## config.mk

```make
export PLATFORM = asap7
export DESIGN_NAME = dlatch_bank
export DESIGN_NICKNAME = d
export VERILOG_FILES = /design/src/rtl/dlatch_pkg.sv /design/src/rtl/dlatch_chan.sv /design/src/rtl/dlatch_bank.sv
export SDC_FILE = /design/constraint.sdc
export NUM_CORES = 1
export LEC_CHECK = 0
export ABC_AREA = 0
export BUFFER_PORTS_ARGS = -buffer_cell BUFx2_ASAP7_75t_R
export CAP_MARGIN = 20
export CORE_ASPECT_RATIO = 1.1
export CORE_MARGIN = 1
export CORE_UTILIZATION = 35
export CORNER = BC
export CTS_CLUSTER_SIZE = 10
export DETAILED_ROUTE_END_ITERATION = 8
export SLEW_MARGIN = 15
export SYNTH_ARGS = -nofsm -noshare
export SYNTH_HDL_FRONTEND = slang
export SYNTH_SLANG_ARGS = --single-unit
```

## constraint.sdc

```tcl
# times in ps, capacitances in fF
create_clock -name clk -period 130 [get_ports clk]
set_clock_uncertainty 10 [all_clocks]
set_input_delay 26 -clock clk [delete_from_list [all_inputs] [get_ports clk]]
set_output_delay 26 -clock clk [all_outputs]
set_load 3 [all_outputs]
```

## src/rtl/dlatch_pkg.sv

```systemverilog
// dlatch_pkg: shared snapshot FSM state type and default sizing constants for dlatch_bank.
package dlatch_pkg;

    typedef enum logic {
        IDLE = 1'b0,
        ACK  = 1'b1
    } snap_state_t;

    localparam int DLATCH_WIDTH_DEF = 8;
    localparam int DLATCH_CH_DEF    = 4;
    localparam int DLATCH_HOLD_DEF  = 2;

endpackage

```

## src/rtl/dlatch_chan.sv

```systemverilog
// dlatch_chan: one enable-qualified registered latch channel (qualify counter, Q and Qvalid).
module dlatch_chan
    import dlatch_pkg::*;
#(
    parameter int WIDTH       = DLATCH_WIDTH_DEF,
    parameter int HOLD_CYCLES = DLATCH_HOLD_DEF
) (
    input  logic             clk,
    input  logic             rst_n,
    input  logic             i_en,
    input  logic [WIDTH-1:0] i_d,
    output logic [WIDTH-1:0] o_q,
    output logic             o_valid
);

    localparam int CW = $clog2(HOLD_CYCLES + 1);
    localparam logic [CW-1:0] HOLD_MAX = CW'(HOLD_CYCLES);

    logic [CW-1:0]    r_cnt;
    logic [WIDTH-1:0] r_q;
    logic             r_valid;
    logic             w_open;

    // The edge that completes the qualification window already loads.
    assign w_open = i_en && (int'(r_cnt) + 1 >= HOLD_CYCLES);

    always_ff @(posedge clk or negedge rst_n) begin
        if (!rst_n) begin
            r_cnt   <= '0;
            r_q     <= '0;
            r_valid <= 1'b0;
        end else begin
            r_cnt <= i_en ? ((r_cnt == HOLD_MAX) ? r_cnt : r_cnt + 1'b1) : '0;
            if (w_open) begin
                r_q     <= i_d;
                r_valid <= 1'b1;
            end
        end
    end

    assign o_q     = r_q;
    assign o_valid = r_valid;

endmodule

```

## src/rtl/dlatch_bank.sv

```systemverilog
// dlatch_bank: CHANNELS glitch-qualified registered latches plus a 4-phase req/ack snapshot of Q.
// Optional DLATCH_QBAR_EN adds the Qbar = ~Q output.
module dlatch_bank
    import dlatch_pkg::*;
#(
    parameter int WIDTH       = DLATCH_WIDTH_DEF,
    parameter int CHANNELS    = DLATCH_CH_DEF,
    parameter int HOLD_CYCLES = DLATCH_HOLD_DEF
) (
    input  logic                      clk,
    input  logic                      rst_n,
    input  logic [CHANNELS*WIDTH-1:0] D,
    input  logic [CHANNELS-1:0]       En,
    output logic [CHANNELS*WIDTH-1:0] Q,
    output logic [CHANNELS-1:0]       Qvalid,
    input  logic                      cap_req,
    output logic                      cap_ack,
    output logic [CHANNELS*WIDTH-1:0] snap
`ifdef DLATCH_QBAR_EN
    ,
    output logic [CHANNELS*WIDTH-1:0] Qbar
`endif
);

    snap_state_t               r_state;
    snap_state_t               w_state_next;
    logic                      w_capture;
    logic [CHANNELS*WIDTH-1:0] r_snap;

    for (genvar i = 0; i < CHANNELS; i++) begin : g_chan
        dlatch_chan #(
            .WIDTH      (WIDTH),
            .HOLD_CYCLES(HOLD_CYCLES)
        ) u_chan (
            .clk    (clk),
            .rst_n  (rst_n),
            .i_en   (En[i]),
            .i_d    (D[i*WIDTH +: WIDTH]),
            .o_q    (Q[i*WIDTH +: WIDTH]),
            .o_valid(Qvalid[i])
        );
    end

    // Capture only on the IDLE->ACK transition; ACK persists until req drops.
    always_comb begin
        w_state_next = cap_req ? ACK : IDLE;
        w_capture    = (r_state == IDLE) && cap_req;
    end

    always_ff @(posedge clk or negedge rst_n) begin
        if (!rst_n) begin
            r_state <= IDLE;
            r_snap  <= '0;
        end else begin
            r_state <= w_state_next;
            if (w_capture) r_snap <= Q;
        end
    end

    assign cap_ack = (r_state == ACK);
    assign snap    = r_snap;

`ifdef DLATCH_QBAR_EN
    assign Qbar = ~Q;
`endif

endmodule

```

**Yosys cells after proc, flatten, opt, wreduce, memory -nomap -nowiden**

Index checks and enable logic that the tools add are counted.

- Register bits: 77
- Latch bits: 0
- Bits in writable memories: 0
- Memory bits (read-only): 0
- Input bits: 39
- Output and inout port bits: 69
- Word-level logic and storage cells: 49
- Memories kept: 0

- Add/subtract/negate cells: 8
- Multiply operators: 0
- Divide/modulo/power cells: 0
- Magnitude comparators: 4
- Equal/unequal tests: 8
- Shifts and indexed selects: 0
- Muxes and demuxes: 9
- Bitwise gates (word level): 1
- Reductions and logical operators: 5

Operator list:

| kind | count |
|---|---|
| 32-bit by 3-bit >= comparator with 1-bit output, second input constant | 4 |
| 2-bit two-way mux | 8 |
| 2-bit by 1-bit adder with 3-bit output, second input constant | 4 |
| 2-bit by 1-bit adder with 2-bit output, second input constant | 4 |
| 2-bit equality test, second input constant | 4 |
| 2-bit inequality test, second input constant | 4 |
| 1-bit logical AND | 5 |
| 1-bit two-way mux | 1 |
| 1-bit NOT | 1 |

**Depth between registers and ports, before layout**

- Depth after elaboration: 3
- Depth in mapped cells: 4
- Depth with buffers taken out: 3

**Hierarchy**

From an unflattened synthesis, not the netlist that was laid out.

- Cells, all modules: 317
- Area total of the unflattened synthesis: 48.858 µm²

Modules (own cells, without submodules):

| module | instances | cells an instance | area an instance (µm²) | sequential area each (µm²) |
|---|---|---|---|---|
| dlatch_chan | 4 | 44 | 6.926 | 4.170 |
| dlatch_bank | 1 | 141 | 21.156 | 12.510 |

**Worst setup path after synthesis**

Ideal clock, no wire load.

- Path kind: flip-flop to flip-flop
- Start: reg r_state (netlist: cap_ack)
- End: reg r_snap[0] (netlist: snap[0])
- Library setup time: 14.7 ps
- Data arrival time: 113.1 ps
- Data required time: 105.3 ps
- Slack: -7.7 ps
- Cell stages (with the launch flop): 4
- Path buffers: 1
- Clock period less this slack: 137.7 ps
- Cell sequence: DFFASRHQNx1 > NAND2x2 > BUFx3 > OA21x2

- Longest elaborated chain between the ends: 2

RTL lines:

| element | line | RTL |
|---|---|---|
| from (decl) | dlatch_bank.sv:25 | `snap_state_t r_state;` |
| from (signal assigned) | dlatch_bank.sv:55 | `r_state <= w_state_next;` |
| 1-bit NOT | dlatch_bank.sv:47 | `w_capture = (r_state == IDLE) && cap_req;` |
| 1-bit logical AND | dlatch_bank.sv:47 |  |
| to (signal assigned) | dlatch_bank.sv:53 | `r_snap <= '0;` |
| to (signal assigned) | dlatch_bank.sv:56 | `if (w_capture) r_snap <= Q;` |
| to (decl) | dlatch_bank.sv:28 | `logic [CHANNELS*WIDTH-1:0] r_snap;` |

No other way between the ends.
A chain may end at the register's enable or synchronous reset.

**Final worst setup path**

- Start: reg r_state (netlist: cap_ack)
- End: reg r_snap[29] (netlist: snap[29])

The elaborated chain is that of the path after synthesis.

==> reports/qor.yml <==
fmax_mhz: 6420
vias: 4140
io_buffers: 107
grt_max_degree: 21
crit_type: "register to register"
maxSlewViolCount: 0
dieArea_sq_um: 188
slowest_stage: "DFFASRHQNx1"
pwr-share-comb: 0.525
fp.dieW_microns: 13.2
grt_pass1_vias: 4000
cts_tree: "built"
fill_cells: 707
drtIter0Drc: 97
fin_ws_ps: -25.8
ys_ff_latch: 77
dp_cells: 590
ant_nets: 0
cts.sinks: 77
mostFrequentLayoutCells: "134 x BUFx3, 94 x BUFx2, 77 x DFFASRHQNx1, 77 x TIEHIx1, 48 x INVx1"
finalHoldViolations: 0
final_util: 0.597
wl_per_cell_microns: 1.64
synth.top_cell.area_share: 0.609
initial_core_util: 0.355
syn_inst: 314
critical_path_buf_inv_count: 2
yosys.area.top_type: "DFFASRHQNx1"
htreeDepth: 3
pre_cts_ws_ps: -8.77
p_clk_frac: 0.152
drive_gt1_frac: 0.570
setup_viol: 133
min_path_type: "primary input to register"
max_slew_margin: 0.846
rows: 45
switchingPower_mw: 1.42
pin_count: 108
routabilityCongestion: 0.521
period_minus_slack_ps: 156
worst_pin_slew_ps: 49.2
dr.pass1.iters: 2
power.internal_mw: 2.78
powerDensity_mw_per_mm2: 52000
worstSetupEndpoint: "snap[29]$_DFFE_PN0P_"
insertion_delay_ps: 47
status: "finished, violations left"
cts-root-buf: "BUFx4"
cp_max_fo: 8
yosysSeqAreaShare: 0.609
grt_first_pass_wirelength_mm: 1.94
fin_nets: 692
synth.distinct_cells: 13
overflow: 0
cap_violations: 0
antenna_cells: 0
cpPeakStageDelay_ps: 44
routed_wl_mm: 1.23
final_common_cell: "BUFx3"
yosys_warnings: 1
swShare: 0.338
crit_family: "flip-flops"
drt-vias-per-instance: 5.53
die_h_microns: 14.3
cp-start-kind: "register"
hpwl_microns: 774
startpoint: "cap_ack$_DFF_PN0_"
syn_avg_cell_area_sq_um: 0.153
r2r-end: "snap[29]$_DFFE_PN0P_"
peakVddDrop_mv: 18.3
synthTopCellsByArea: "DFFASRHQNx1 61%, OA21x2 6.8%, AND3x1 6.6%"
critPathArrivalTime_ps: 179
clk_pin_slew_ps: 18
p_leak_nw: 43.7
rsz0062_at_grt: "true"
violations: "setup timing"
p_seq_frac: 0.323
drc: 0
worstPathRequired_ps: 153
end_kind: "register"
cp.depth: 5
cts_buffers: 9
cp_cell_sequence: "BUFx3 > NAND2x2 > BUFx6f > NAND2x1 > OA21x2"
clk_path_buf_depth: 2
reg2reg_slack_ps: -26
area_growth_pct: 68.1
timing.rr.start: "cap_ack$_DFF_PN0_"
instances_no_fill: 748
track_usage: 0.0809
syn_area_sq_um: 48.0
reg2reg_depth: 5
core-area_sq_um: 135
finalCritPeriodShare: 1.20
## sequential cells by signal (all words and copies together), names as in the netlist
register and cells:
snap 32, g_chan.u_chan.o_valid 4, g_chan.u_chan.o_q 32, cap_ack 1, g_chan.u_chan.r_cnt 8
## layer usage
metal / wire, microns / vias up / GRT usage
M1: - / 1570 / -
M5: 67 / 0 / 0.0389
M7: 0 / - / 0
M3: 639 / 218 / 0.169
M4: 69 / 82 / 0.0150
M2: 449 / 2270 / 0.172
M6: 0 / 0 / 0
## metrics by stage
stage               total power [mW]  hold WS [ps]  TNS [ps]  area (sq um)
CTS                             4.06         0.122     -2146          77.9
global placement                2.72          21.3      -177          62.6
detailed placement              2.73          21.4      -201          62.6
finish                          4.19          1.81     -2208          80.6
global route                    4.32        0.0767     -2801          80.6
floorplan                       2.26        -0.903      -231          51.5
## cell usage after synthesis, drive strengths merged
cell,instances
AND3,36
TIEHI,1
OA21,32
AND2,4
NAND2,41
XOR2,4
DFFASRHQN,77
INV,69
BUF,14
AO21,36
## kinds of logic after synthesis
logic type,count (synthesis),synth area share
AOI/OAI and AO/OA,68,0.134
xor gates and xnor gates,4,0.0134
buffers and inverters,83,0.0897
DFF,77,0.609
other,1,0.000912
and+or+nand+nor,81,0.154
## worst register-to-register path, stage delays in order (launching register included)
cell and delay, ps:
DFFASRHQNx1 44, BUFx3 19, NAND2x2 15, BUFx6f 22, NAND2x1 16, OA21x2 16
## cell type report
cell class / instances / area, sq um / area share
flip-flops and latches: 77 / 29.2 / 0.362
repair buffers: 262 / 23.7 / 0.294
multi-input cells: 157 / 16.6 / 0.206
tie cells: 77 / 3.37 / 0.0418
inverters: 69 / 3.32 / 0.0412
well taps: 90 / 2.62 / 0.0325
clock buffers: 14 / 1.71 / 0.0212
clock inverters: 2 / 0.160 / 0.00199
## power groups by stage
stage          clock, mW  combinational (mW)  sequential, mW
5_1_grt            0.670                2.29            1.37
4_1_cts            0.645                2.07            1.35
2_1_floorplan          0               0.903            1.36
3_3_place_gp           0                1.35            1.37
3_5_place_dp           0                1.36            1.37
6_report           0.636                2.20            1.36
## worst min-delay path by stage
stage | from | end | slack [ps] | depth (start not counted)
2_1_floorplan | rst_n | cap_ack$_DFF_PN0_ | -0.9 | 0
3_3_place_gp | cap_req | cap_ack$_DFF_PN0_ | 21 | 1
3_5_place_dp | cap_req | cap_ack$_DFF_PN0_ | 21 | 1
4_1_cts | D[30] | g_chan[3].u_chan.o_q[6]$_DFFE_PN0P_ | 0.1 | 4
5_1_grt | D[24] | g_chan[3].u_chan.o_q[0]$_DFFE_PN0P_ | 0.08 | 4
6_report | D[7] | g_chan[0].u_chan.o_q[7]$_DFFE_PN0P_ | 2 | 4
## timing repair
item                                   4_1_cts  5_1_grt
hold buffers                                49        5
pin swaps                                   14       14
cloned                                       8        2
setup endpoints to repair                  132      136
gates resized for setup                    140       17
setup buffers                               63       15
endpoints found under the hold margin       58        5
(Power assumes the default switching activity.)
